File: config.mk
export PLATFORM = asap7
export DESIGN_NAME = fifo_rd_unpacker
export DESIGN_NICKNAME = d
export VERILOG_FILES = /design/src/rtl/fifo_rd_unpacker.sv
export SDC_FILE = /design/constraint.sdc
export NUM_CORES = 1
export LEC_CHECK = 0
export BUFFER_PORTS_ARGS = -buffer_cell BUFx2_ASAP7_75t_R
export CORE_ASPECT_RATIO = 2
export CORE_MARGIN = 1.2
export CORE_UTILIZATION = 50
export CORNER = BC
export CTS_CLUSTER_SIZE = 40
export DETAILED_ROUTE_END_ITERATION = 10
export MAX_ROUTING_LAYER = M5
export PLACE_DENSITY = 0.87
export SETUP_SLACK_MARGIN = 2.0
export SYNTH_ARGS = -nofsm -noshare
export SYNTH_HDL_FRONTEND = slang
export SYNTH_SLANG_ARGS = --single-unit
File: constraint.sdc
# times in ps, capacitances in fF
create_clock -name Rd_clk -period 180 [get_ports Rd_clk]
set_clock_uncertainty 5 [all_clocks]
set_input_delay 9 -clock Rd_clk [delete_from_list [all_inputs] [get_ports Rd_clk]]
set_output_delay 9 -clock Rd_clk [all_outputs]
set_load 0.5 [all_outputs]
File: src/rtl/fifo_rd_unpacker.sv
// fifo_rd_unpacker
// ----------------
// Read-side consumer for the asynchronous FIFO. It runs entirely in the FIFO
// read clock domain. It pops DATA_WIDTH-bit entries, packs NIBBLES of them
// LSB-first into one OUT_WIDTH-bit word, and offers that word downstream on a
// valid/ready handshake. It also counts the words it has delivered.
//
// Ports
//   Rd_clk      in   1           FIFO read clock; every flop uses its rising edge
//   reset       in   1           asynchronous active-low reset
//   Rd_Empty    in   1           FIFO empty flag (registered in Rd_clk domain)
//   Fifo_data   in   DATA_WIDTH  FIFO read data, valid the cycle after a pop
//   Rd_en       out  1           pop request (combinational)
//   Enable      in   1           permits new pops
//   Word_out    out  OUT_WIDTH   assembled word (registered)
//   Word_valid  out  1           Word_out holds a complete word (registered)
//   Word_ready  in   1           downstream accepts Word_out
//   Word_count  out  8           words delivered since reset, wraps 255 -> 0
//
// Also contains fifo_rd_unpacker_chk, the invariant checker bound inside the top.

module fifo_rd_unpacker_chk #(
  parameter int NIBBLES = 4,
  parameter int CW      = 3
) (
  input logic          clk,
  input logic          rst_n,
  input logic          rd_en,
  input logic          rd_empty,
  input logic          in_fill,
  input logic [CW-1:0] issued,
  input logic [CW-1:0] captured
);

  localparam logic [CW-1:0] FULL = CW'(NIBBLES);

  a_no_pop_when_empty : assert property (@(posedge clk) disable iff (!rst_n)
    rd_en |-> !rd_empty);

  a_pop_only_in_fill : assert property (@(posedge clk) disable iff (!rst_n)
    rd_en |-> in_fill);

  a_counter_order : assert property (@(posedge clk) disable iff (!rst_n)
    (captured <= issued) && (issued <= FULL));

endmodule

module fifo_rd_unpacker #(
  parameter int DATA_WIDTH = 4,
  parameter int NIBBLES    = 4
) (
  input  logic                          Rd_clk,
  input  logic                          reset,
  input  logic                          Rd_Empty,
  input  logic [DATA_WIDTH-1:0]         Fifo_data,
  output logic                          Rd_en,
  input  logic                          Enable,
  output logic [DATA_WIDTH*NIBBLES-1:0] Word_out,
  output logic                          Word_valid,
  input  logic                          Word_ready,
  output logic [7:0]                    Word_count
);

  localparam int OUT_WIDTH = DATA_WIDTH * NIBBLES;
  // Counters must be able to hold the value NIBBLES itself, not just NIBBLES-1.
  localparam int CW = $clog2(NIBBLES + 1);
  localparam logic [CW-1:0] FULL = CW'(NIBBLES);

  typedef enum logic [1:0] {
    ST_FILL  = 2'd0,
    ST_DRAIN = 2'd1,
    ST_HOLD  = 2'd2
  } state_t;

  state_t               state_q,      state_d;
  logic [CW-1:0]        issued_q,     issued_d;
  logic [CW-1:0]        captured_q,   captured_d;
  logic                 rd_pending_q, rd_pending_d;
  logic [OUT_WIDTH-1:0] word_q,       word_d;
  logic                 valid_q,      valid_d;
  logic [7:0]           count_q,      count_d;
  logic                 rd_en_s;

  // Next-state, counter, capture and pop-request logic.
  always_comb begin
    state_d      = state_q;
    issued_d     = issued_q;
    captured_d   = captured_q;
    rd_pending_d = 1'b0;
    word_d       = word_q;
    valid_d      = 1'b0;
    count_d      = count_q;
    rd_en_s      = 1'b0;

    // A pop from last cycle lands now. This is independent of Enable, so a
    // capture already in flight always completes. Earlier slots stay as
    // they are.
    if (rd_pending_q && (captured_q < FULL)) begin
      for (int k = 0; k < NIBBLES; k++) begin
        word_d[k*DATA_WIDTH +: DATA_WIDTH] = (captured_q == CW'(k)) ?
                                             Fifo_data :
                                             word_q[k*DATA_WIDTH +: DATA_WIDTH];
      end
      captured_d = captured_q + {{(CW-1){1'b0}}, 1'b1};
    end else begin
      captured_d = captured_q;
    end

    case (state_q)
      ST_FILL: begin
        // reset is included so that no pop can leave while reset is held.
        rd_en_s      = reset & Enable & ~Rd_Empty & (issued_q < FULL);
        issued_d     = issued_q + CW'(rd_en_s);
        rd_pending_d = rd_en_s;
        if (issued_d == FULL) begin
          state_d = ST_DRAIN;
        end else begin
          state_d = ST_FILL;
        end
      end

      ST_DRAIN: begin
        // Every pop has been issued. Wait here until the last entry lands.
        if (captured_d == FULL) begin
          state_d = ST_HOLD;
          valid_d = 1'b1;
        end else begin
          state_d = ST_DRAIN;
        end
      end

      ST_HOLD: begin
        if (Word_ready) begin
          state_d      = ST_FILL;
          issued_d     = '0;
          captured_d   = '0;
          rd_pending_d = 1'b0;
          count_d      = count_q + 8'd1;
          valid_d      = 1'b0;
        end else begin
          state_d = ST_HOLD;
          valid_d = 1'b1;
        end
      end

      default: begin
        state_d      = ST_FILL;
        issued_d     = '0;
        captured_d   = '0;
        rd_pending_d = 1'b0;
        valid_d      = 1'b0;
      end
    endcase
  end

  // State, counter and output registers with asynchronous active-low clear.
  always_ff @(posedge Rd_clk or negedge reset) begin
    if (!reset) begin
      state_q      <= ST_FILL;
      issued_q     <= '0;
      captured_q   <= '0;
      rd_pending_q <= 1'b0;
      word_q       <= '0;
      valid_q      <= 1'b0;
      count_q      <= 8'd0;
    end else begin
      state_q      <= state_d;
      issued_q     <= issued_d;
      captured_q   <= captured_d;
      rd_pending_q <= rd_pending_d;
      word_q       <= word_d;
      valid_q      <= valid_d;
      count_q      <= count_d;
    end
  end

  assign Rd_en      = rd_en_s;
  assign Word_out   = word_q;
  assign Word_valid = valid_q;
  assign Word_count = count_q;

  fifo_rd_unpacker_chk #(
    .NIBBLES (NIBBLES),
    .CW      (CW)
  ) u_chk (
    .clk      (Rd_clk),
    .rst_n    (reset),
    .rd_en    (rd_en_s),
    .rd_empty (Rd_Empty),
    .in_fill  (state_q == ST_FILL),
    .issued   (issued_q),
    .captured (captured_q)
  );

endmodule

==> impl_metrics.yaml, run 1 <==
yosys:
  top_cells_by_instance_count_after_synthesis: "35 x INVx1_ASAP7_75t_R, 33 x DFFASRHQNx1_ASAP7_75t_R, 15 x NAND2x1_ASAP7_75t_R, 14 x OA21x2_ASAP7_75t_R, 6 x AO21x1_ASAP7_75t_R"
  synth-seq-cells: 33
  post_synth.cell_area_avg_sq_um: 0.148
  synth_comb_area_leader: "simple AND/OR/NAND/NOR gates"
  yosys-top-cells-area: "DFFASRHQNx1_ASAP7_75t_R 54%, INVx1_ASAP7_75t_R 6.6%, OA21x2_ASAP7_75t_R 6.2%"
  yosys_warnings: 1
  synth_cell_type_count: 28
  syn_area_sq_um: 23.2
  synth_compound_area_share_pct: 12.5
  synth_largest_area_cell: "DFFASRHQNx1_ASAP7_75t_R"
  synth_most_common_cell: "INVx1_ASAP7_75t_R"
  synth-simple-area-share_pct: 20.3
  synth_top_flop_cell: "DFFASRHQNx1_ASAP7_75t_R"
  synth_xor_xnor_area_share_pct: 4.34
  ys_async_sr_fraction_pct: 100
  synth_top_area_share_pct: 54.0
  ys_seq_area_share_pct: 54.0
  synth_adder_area_share_pct: 0
  synthCells: 157
hold_path:
  holdCritPathClass: "in -> reg"
sta:
  timing.final.max_slew_violations: 0
  tightestPinTransition_ps: 79.0
  timing.fmax_ghz: 5.77
  rsz_0062_raised_after_global_routing: "false"
  holdWs_ps: 4.52
  hold_viol: 0
  finalSetupViolCount: 0
  timing.final.crit_period_ps: 173
  fin_crit_sh_pct: 96.2
  slew_headroom_pct: 75.3
  totalNegativeSetupSlack_ps: 0
  final.setup.worst_slack_ps: 6.80
clock_tree:
  htree_num_levels: 2
  clk_latency_ps: 37
  cts-root-to-sink-buffers: 2
  cts_sink_cnt: 33
  clkTransAtPathRegs_ps: 22
  cts_tree: "built"
  cts_made_buffers: 5
  clock-root-buffer: "BUFx2_ASAP7_75t_R"
worst_setup_path:
  critical_path.reg2reg.endpoint: "Word_count[7]"
  worst_setup_path_end_kind: "flip-flop"
  rr_worst_depth: 4
  cp_num_buf_inv: 0
  setup.worst_path.start_class: "flip-flop"
  crit_path_cell_trace: "NAND2x2 > OR5x1 > OR5x1 > XNOR2x1"
  cpLargestDelayFamily: "simple AND/OR/NAND/NOR gates"
  start_to_end_type_of_the_worst_setup_path: "reg -> reg"
  worst_path_most_repeated_cell: "OR5x1_ASAP7_75t_R"
  r2r-start: "state_q[0]"
  cp.depth: 4
  required_arrival_time_at_the_worst_endpoint_ps: 200
  worst_path_max_delay_cell: "DFFASRHQNx1_ASAP7_75t_R"
  critical_path.startpoint: "state_q[0]"
  endpoint: "Word_count[7]"
  rrSetupSlack_ps: 7
  critical_path_fanouts_max: 5
  critical_path_arrival_ps: 193
  cpPeakStageDelay_ps: 51
cells_and_area:
  layout.cells.non_filler: 316
  final_layout_size_suffix_gt1_share_pct: 37.4
  layout.cell_area.non_filler_sq_um: 30.9
  num-fill-cells: 249
  insertedDiodeCount: 0
  final_net_count: 254
  flow.area_growth_from_synthesis_pct: 33.5
  layout.core_utilization_pct: 68.9
  multi_input_comb_area_sq_um: 8.60
  regArea_sq_um: 12.5
floorplanning:
  num_rows: 35
  total_die_area_sq_um: 86.8
  start_util_pct: 51.6
  floorplan.die.width_microns: 7.21
  io_pins: 35
  core_area_sq_um: 44.9
  die-height_microns: 12.0
placed_design:
  numPlacedInstances: 293
  dpl_cell_area_sq_um: 29.1
  post_dp_hpwl_microns: 340
  placement.setup.worst_slack_ps: 9.33
  gp_congestion: 0.488
  count_of_input_and_output_buffers: 34
drt:
  drtAntennaViolNets: 0
  routed_via_density: 5.17
  total_number_of_vias: 1634
  post_drt_wl_per_cell_microns: 1.40
  total_routed_length_microns: 441
  detail_route.first_pass.iterations: 2
  violation_count_after_the_first_detailed_routing_iteration: 15
  drcViolationCount: 0
global_route:
  grt_max_degree: 34
  groute.usage.overall_pct: 8.57
  first_global_vias: 1637
  grt_pass1_wl_microns: 729
  gr-total-overflow: 0
pwr:
  comb_power_share_pct: 41.2
  clockPowerShare_pct: 14.9
  design_power_total_mw: 1.10
  power_frac_seq_pct: 43.8
  sw_share_pct: 33.8
  vdd_drop_max_uv: 10600
  p_sw_uw: 373
  leakage_nw: 14.1
  power.density_nw_per_um2: 35700
  cellInternalPower_uw: 731
run:
  max-cap-violations: 0
outcome:
  status: "finished clean"
==> final cells by class <==
class,instances,area share (%)
Clock buffer,7,1.98
Clock inverter,1,0.236
Inverter,35,4.95
Multi-Input combinational cell,82,27.8
Sequential cell,33,40.4
Tap cell,70,6.60
Tie cell,33,4.67
Timing Repair Buffer,55,13.3
==> worst min-delay path by stage <==
stage                 start             to  slack [ps]  cells after the start
6_report         Word_ready     state_q[1]           5                      4
4_1_cts          Word_ready     state_q[1]           4                      4
3_3_place_gp   Fifo_data[1]    Word_out[1]          24                      2
3_5_place_dp   Fifo_data[1]    Word_out[1]          25                      2
5_1_grt          Word_ready     state_q[1]           3                      4
2_1_floorplan         reset  Word_count[0]         -13                      0
==> metal layers <==
layer | vias to the layer above | global-route usage [%] | wire length (microns)
M1 | 638 | - | -
M4 | 23 | 2.16 | 33
M7 | - | - | 0
M5 | 0 | 3.11 | 22
M2 | 899 | 11.1 | 128
M6 | 0 | - | 0
M3 | 74 | 15.2 | 257
==> power groups by stage <==
stage	registers [mW]	logic, mW	clock network [mW]
3_5_place_dp	0.492	0.447	0
3_3_place_gp	0.491	0.440	0
4_1_cts	0.485	0.455	0.165
6_report	0.484	0.455	0.165
5_1_grt	0.493	0.481	0.175
2_1_floorplan	0.485	0.316	0
==> cell usage in the layout, fill, tap and decap left out, drive strengths merged <==
master     instances
OR3                7
OAI21              3
AND5               1
OR4                5
AO21               6
OR5                3
BUF               62
AOI211             1
XNOR2              6
AOI22              1
TIEHI             33
AO221              1
AND3               4
NOR2               4
NAND2             16
DFFASRHQN         33
OA21              14
INV               36
AO32               1
AND2               5
AND4               3
OR2                1
==> flip-flops by register name, indices dropped and copies added, names as in the netlist <==
signal and cells:
captured_q 3, Word_out 16, state_q 2, Word_count 8
rd_pending_q 1, issued_q 3
==> cell families (layout without fill, tap and decap cells) <==
kind of cell           after synthesis  count (layout)
XOR/XNOR                             6               6
other                                1              33
AO/OA/AOI/OAI                       27              27
flip-flops                          33              33
AND/OR/NAND/NOR                     49              49
buffers and inverters               41              98
==> worst min-delay path: stages <==
cell and delay (ps):
BUFx2_ASAP7_75t_R 10, BUFx2_ASAP7_75t_R 16, OR3x1_ASAP7_75t_R 19, OAI21x1_ASAP7_75t_R 7
==> timing repair <==
| item | in CTS | in global routing |
|---|---|---|
| setup buffers | 0 | 2 |
| hold buffers | 11 | 2 |
| endpoints found under the hold margin | 51 | 1 |
| resized for setup | 0 | 1 |
| endpoints found under the setup margin | 0 | 1 |
No activity file was read; power rests on OpenSTA's default activity.
==> run 2: changes to the inputs <==
--- a/config.mk
+++ b/config.mk
@@ -14,6 +14,7 @@
 export DETAILED_ROUTE_END_ITERATION = 10
 export MAX_ROUTING_LAYER = M5
 export PLACE_DENSITY = 0.87
+export REMOVE_ABC_BUFFERS = 1
 export SETUP_SLACK_MARGIN = 2.0
 export SYNTH_ARGS = -nofsm -noshare
 export SYNTH_HDL_FRONTEND = slang
==> impl_metrics.yaml, run 2 (synthesized netlist as in run 1, its figures left out) <==
pwr:
  sw_share_pct: 33.1
  design_power_total_mw: 1.09
  power_frac_seq_pct: 44.5
  p_sw_uw: 361
  cellInternalPower_uw: 728
  comb_power_share_pct: 41.3
  clockPowerShare_pct: 14.2
  leakage_nw: 13.9
  vdd_drop_max_uv: 12100
  power.density_nw_per_um2: 35600
sta:
  tightestPinTransition_ps: 71.9
  slew_headroom_pct: 77.5
  finalSetupViolCount: 0
  timing.final.max_slew_violations: 0
  fin_crit_sh_pct: 95.2
  rsz_0062_raised_after_global_routing: "false"
  totalNegativeSetupSlack_ps: 0
  hold_viol: 0
  timing.fmax_ghz: 5.83
  timing.final.crit_period_ps: 171
worst_setup_path:
  rrSetupSlack_ps: 9
  required_arrival_time_at_the_worst_endpoint_ps: 166
  worst_setup_path_end_kind: "output pin"
  critical_path_arrival_ps: 157
  critical_path_fanouts_max: 10
  setup.worst_path.start_class: "flip-flop"
  start_to_end_type_of_the_worst_setup_path: "reg -> out"
clock_tree:
  cts_sink_cnt: 33
  cts_tree: "built"
  clkTransAtPathRegs_ps: 21
  htree_num_levels: 2
  cts-root-to-sink-buffers: 2
  clk_latency_ps: 36
  cts_made_buffers: 5
  clock-root-buffer: "BUFx2_ASAP7_75t_R"
drt:
  total_number_of_vias: 1640
  post_drt_wl_per_cell_microns: 1.32
  routed_via_density: 5.26
  violation_count_after_the_first_detailed_routing_iteration: 30
  drcViolationCount: 0
  drtAntennaViolNets: 0
  detail_route.first_pass.iterations: 2
  total_routed_length_microns: 411
cells_and_area:
  flow.area_growth_from_synthesis_pct: 32.1
  final_cell_mix: "51 x BUFx2_ASAP7_75t_R, 35 x INVx1_ASAP7_75t_R, 33 x DFFASRHQNx1_ASAP7_75t_R, 33 x TIEHIx1_ASAP7_75t_R, 15 x NAND2x1_ASAP7_75t_R"
  layout.cells.most_common: "BUFx2_ASAP7_75t_R"
  largest_register_ff_count: 16
  multi_input_comb_area_sq_um: 8.60
  final_layout_size_suffix_gt1_share_pct: 36.4
  regArea_sq_um: 12.5
  num-fill-cells: 234
  insertedDiodeCount: 0
  final_net_count: 251
global_route:
  groute.usage.overall_pct: 8.12
  gr-total-overflow: 0
  first_global_vias: 1582
  grt_pass1_wl_microns: 700
  grt_max_degree: 34
floorplanning:
  floorplan.die.width_microns: 7.21
  die-height_microns: 12.0
  total_die_area_sq_um: 86.8
  num_rows: 35
  core_area_sq_um: 44.9
  io_pins: 35
  start_util_pct: 51.6
placed_design:
  count_of_input_and_output_buffers: 34
  gp_congestion: 0.514
  post_dp_hpwl_microns: 316
hold_path:
  holdCritPathClass: "in -> async"
run:
  max-cap-violations: 0
outcome:
  status: "finished clean"
run 2: changes by cell type in the layout (fill, tap and decap cells not counted), sizes merged:
| cell | delta |
|---|---|
| BUF | -3 |
| INV | -1 |
run 2: per-layer routing:
metal | GRT usage [%] | wire, microns | up-vias
M7 | - | 0 | -
M6 | - | 0 | 0
M5 | 2.74 | 20 | 0
M4 | 2.31 | 37 | 21
M3 | 14.1 | 234 | 92
M2 | 10.8 | 119 | 895
M1 | - | - | 632
run 2: per-stage QoR:
stage                     std cells  area, sq um  setup slack, ps  hold slack (ps)  util [%]
after floorplan                 183         24.1            -2.05            -12.9         -
after detailed placement        293         29.1             9.82             23.5      64.8
after global routing            312         30.6             4.55             1.07      68.2
final                           312         30.6             8.56           0.0394      68.2
after CTS                       310         30.5             5.42             1.55      67.8
after global placement          293         29.1             10.6             23.5      64.8
run 2: area by class of cell:
cell class                      count  share of cell area, %
Tie cell                           33                   4.71
Tap cell                           70                   6.66
Multi-Input combinational cell     82                   28.1
Inverter                           35                   5.00
Timing Repair Buffer               52                   12.7
Clock buffer                        7                   2.00
Sequential cell                    33                   40.8
run 2: critical path: stages (launching register included):
cell                     delay [ps]
DFFASRHQNx1_ASAP7_75t_R          52
BUFx3_ASAP7_75t_R                25
INVx1_ASAP7_75t_R                22
BUFx2_ASAP7_75t_R                19
run 2: path summary, 6_finish.rpt:
check,startpoint,endpoint,depth (start not counted)
max,state_q[1],Word_valid,3
min,reset,Word_out[10],3
max reg2reg,captured_q[1],Word_out[6],4
min reg2reg,Word_count[7],Word_count[7],2
max in group asynchronous,reset,captured_q[0],3
min in group Rd_clk,Rd_Empty,rd_pending_q,4
run 2: power by group through the flow:
stage	Sequential (mW)	Clock, mW	Combinational [mW]
floorplan	0.499	0	0.286
global placement	0.492	0	0.437
detailed placement	0.494	0	0.442
CTS	0.486	0.156	0.449
global route	0.492	0.163	0.477
finish	0.485	0.155	0.450
run 2: repair_timing:
item / in CTS / in global routing
setup buffers: 0 / 1
gates resized for setup: 0 / 1
hold buffers: 10 / 1
setup endpoints to repair: 0 / 3
hold endpoints to repair: 51 / 1
==> run 3: changes to the inputs <==
--- a/config.mk
+++ b/config.mk
@@ -5,9 +5,10 @@
 export SDC_FILE = /design/constraint.sdc
 export NUM_CORES = 1
 export LEC_CHECK = 0
+export ABC_AREA = 1
 export BUFFER_PORTS_ARGS = -buffer_cell BUFx2_ASAP7_75t_R
 export CORE_ASPECT_RATIO = 2
-export CORE_MARGIN = 1.2
+export CORE_MARGIN = 1
 export CORE_UTILIZATION = 50
 export CORNER = BC
 export CTS_CLUSTER_SIZE = 40
==> impl_metrics.yaml, run 3 <==
yosys:
  synth_most_common_cell: "INVx1_ASAP7_75t_R"
  yosys_warnings: 1
  synthCells: 170
  ys_async_sr_fraction_pct: 100
  post_synth.cell_area_avg_sq_um: 0.145
  synth-seq-cells: 33
  synth_top_area_share_pct: 50.9
  synth_cell_type_count: 23
  synth_largest_area_cell: "DFFASRHQNx1_ASAP7_75t_R"
  synth_top_flop_cell: "DFFASRHQNx1_ASAP7_75t_R"
  yosys-top-cells-area: "DFFASRHQNx1_ASAP7_75t_R 51%, NOR2x1_ASAP7_75t_R 8.5%, AO21x1_ASAP7_75t_R 6.4%"
  ys_seq_area_share_pct: 50.9
  top_cells_by_instance_count_after_synthesis: "35 x INVx1_ASAP7_75t_R, 33 x DFFASRHQNx1_ASAP7_75t_R, 24 x NOR2x1_ASAP7_75t_R, 18 x AO21x1_ASAP7_75t_R, 11 x NAND2x1_ASAP7_75t_R"
  syn_area_sq_um: 24.6
worst_setup_path:
  start_to_end_type_of_the_worst_setup_path: "reg -> out"
  rr_worst_depth: 7
  critical_path_arrival_ps: 158
  setup.worst_path.start_class: "flip-flop"
  worst_setup_path_end_kind: "output pin"
  critical_path.reg2reg.endpoint: "Word_count[6]"
  r2r-start: "state_q[1]"
  critical_path_fanouts_max: 3
  rrSetupSlack_ps: 15
  required_arrival_time_at_the_worst_endpoint_ps: 166
clock_tree:
  clk_latency_ps: 37
  htree_num_levels: 2
  clkTransAtPathRegs_ps: 23
  cts_sink_cnt: 33
  clock-root-buffer: "BUFx2_ASAP7_75t_R"
  cts_tree: "built"
  cts-root-to-sink-buffers: 2
  cts_made_buffers: 5
floorplanning:
  core_area_sq_um: 47.8
  num_rows: 36
  start_util_pct: 51.4
  total_die_area_sq_um: 82.9
  die-height_microns: 11.9
  floorplan.die.width_microns: 6.96
  io_pins: 35
global_route:
  first_global_vias: 1581
  groute.usage.overall_pct: 8.34
  grt_max_degree: 34
  grt_pass1_wl_microns: 677
  gr-total-overflow: 0
drt:
  post_drt_wl_per_cell_microns: 1.18
  total_routed_length_microns: 393
  total_number_of_vias: 1600
  routed_via_density: 4.79
  drtAntennaViolNets: 0
  drcViolationCount: 0
  detail_route.first_pass.iterations: 3
  violation_count_after_the_first_detailed_routing_iteration: 21
cells_and_area:
  layout.cells.non_filler: 334
  regArea_sq_um: 12.5
  multi_input_comb_area_sq_um: 9.91
  final_cell_mix: "55 x BUFx2_ASAP7_75t_R, 35 x INVx1_ASAP7_75t_R, 33 x DFFASRHQNx1_ASAP7_75t_R, 33 x TIEHIx1_ASAP7_75t_R, 24 x NOR2x1_ASAP7_75t_R"
  largest_register_ff_count: 16
  final_net_count: 270
  flow.area_growth_from_synthesis_pct: 32.5
  final_layout_size_suffix_gt1_share_pct: 32.1
  insertedDiodeCount: 0
  layout.cells.most_common: "BUFx2_ASAP7_75t_R"
  num-fill-cells: 267
hold_path:
  whs_endpoint: "Word_out[4]"
  holdCritPathClass: "in -> reg"
  hp-start: "Fifo_data[0]"
  holdPathStages: 4
sta:
  hold_viol: 0
  rsz_0062_raised_after_global_routing: "true"
  timing.fmax_ghz: 5.83
  fin_crit_sh_pct: 95.3
  slew_headroom_pct: 74.4
  timing.final.crit_period_ps: 172
  tightestPinTransition_ps: 81.9
  totalNegativeSetupSlack_ps: 0
  finalSetupViolCount: 0
  timing.final.max_slew_violations: 0
placed_design:
  gp_congestion: 0.544
  post_dp_hpwl_microns: 306
  count_of_input_and_output_buffers: 34
  numPlacedInstances: 308
pwr:
  leakage_nw: 16.6
  design_power_total_uw: 364
  power.density_nw_per_um2: 11200
  vdd_drop_max_uv: 5490
outcome:
  status: "finished clean"
run:
  max-cap-violations: 0
==> run 3: cell count changes after synthesis, moves of 4 or more <==
cell | before | now
NOR2x1_ASAP7_75t_R | 4 | 24
OA21x2_ASAP7_75t_R | 14 | 1
AO21x1_ASAP7_75t_R | 6 | 18
XOR2x2_ASAP7_75t_R | 0 | 7
AND3x1_ASAP7_75t_R | 4 | 10
BUFx2_ASAP7_75t_R | 5 | 0
OR3x1_ASAP7_75t_R | 5 | 0
NAND2x1_ASAP7_75t_R | 15 | 11
OAI21x1_ASAP7_75t_R | 3 | 7
OR4x1_ASAP7_75t_R | 4 | 0
==> run 3: kinds of logic (layout without fill, tap and decap cells) <==
logic type	count (synthesis)	after routing	share of synthesized area, %
buffers and inverters	42	102	8.61
other	1	33	0.178
flip-flops	33	33	50.9
AO/OA/AOI/OAI	30	30	12.2
XOR/XNOR	10	10	6.71
AND/OR/NAND/NOR	54	54	21.4
==> run 3: stage by stage <==
| step | util, % | instance area (sq um) | worst slack [ps] | hold slack, ps |
|---|---|---|---|---|
| final | 68.1 | 32.5 | 8.39 | 1.63 |
| after global routing | 68.1 | 32.5 | 0.943 | 0.472 |
| after CTS | 67.7 | 32.4 | 4.49 | 0.869 |
| after detailed placement | 63.8 | 30.5 | 12.0 | 24.0 |
| after global placement | 63.8 | 30.5 | 16.4 | 24.1 |
| after floorplan | - | 25.6 | 14.2 | -12.9 |
==> run 3: power breakdown <==
| part | switching [mW] | leakage, nW | total, mW | internal (mW) |
|---|---|---|---|---|
| clock network | 0.0918 | 0.462 | 0.164 | 0.0722 |
| logic | 0.0212 | 12.7 | 0.0345 | 0.0132 |
| registers | 0.00119 | 3.45 | 0.165 | 0.164 |
| total | 0.114 | 16.6 | 0.364 | 0.250 |
==> run 3: timing repair <==
action,CTS,global route
resized for setup,0,1
endpoints found under the setup margin,1,3
pin swaps,0,0
hold buffers,15,0
hold endpoints to repair,51,0
setup buffers,1,2
==> run 3: worst max path at each step <==
stage	startpoint	end	slack, ps	depth (start not counted)
floorplan	state_q[1]	Word_count[7]	14	5
global placement	state_q[1]	Word_count[6]	16	6
detailed placement	state_q[1]	Word_count[6]	12	6
CTS	state_q[1]	Word_count[6]	4	7
global route	state_q[1]	Rd_en	0.9	5
finish	state_q[1]	Rd_en	8	5
==> run 3: critical path, cell delays in order (launching register included) <==
cell                     delay (ps)
DFFASRHQNx1_ASAP7_75t_R          45
BUFx3_ASAP7_75t_R                18
AND2x2_ASAP7_75t_R               18
INVx1_ASAP7_75t_R                12
NOR2x1_ASAP7_75t_R               13
BUFx2_ASAP7_75t_R                15
==> run 3: layer usage <==
layer	GRT usage (%)	part of all wire, %	wire length [microns]
M2	9.96	30	118
M3	15.3	57	224
M4	2.58	7.1	28
M5	2.98	5.3	21
M6	-	0	0
M7	-	0	0
==> run 3: area by class of cell <==
cell class / count / share of cell area (%)
Clock buffer: 7 / 1.88
Clock inverter: 1 / 0.224
Inverter: 39 / 5.51
Multi-Input combinational cell: 94 / 30.5
Sequential cell: 33 / 38.4
Tap cell: 72 / 6.45
Tie cell: 33 / 4.44
Timing Repair Buffer: 55 / 12.6
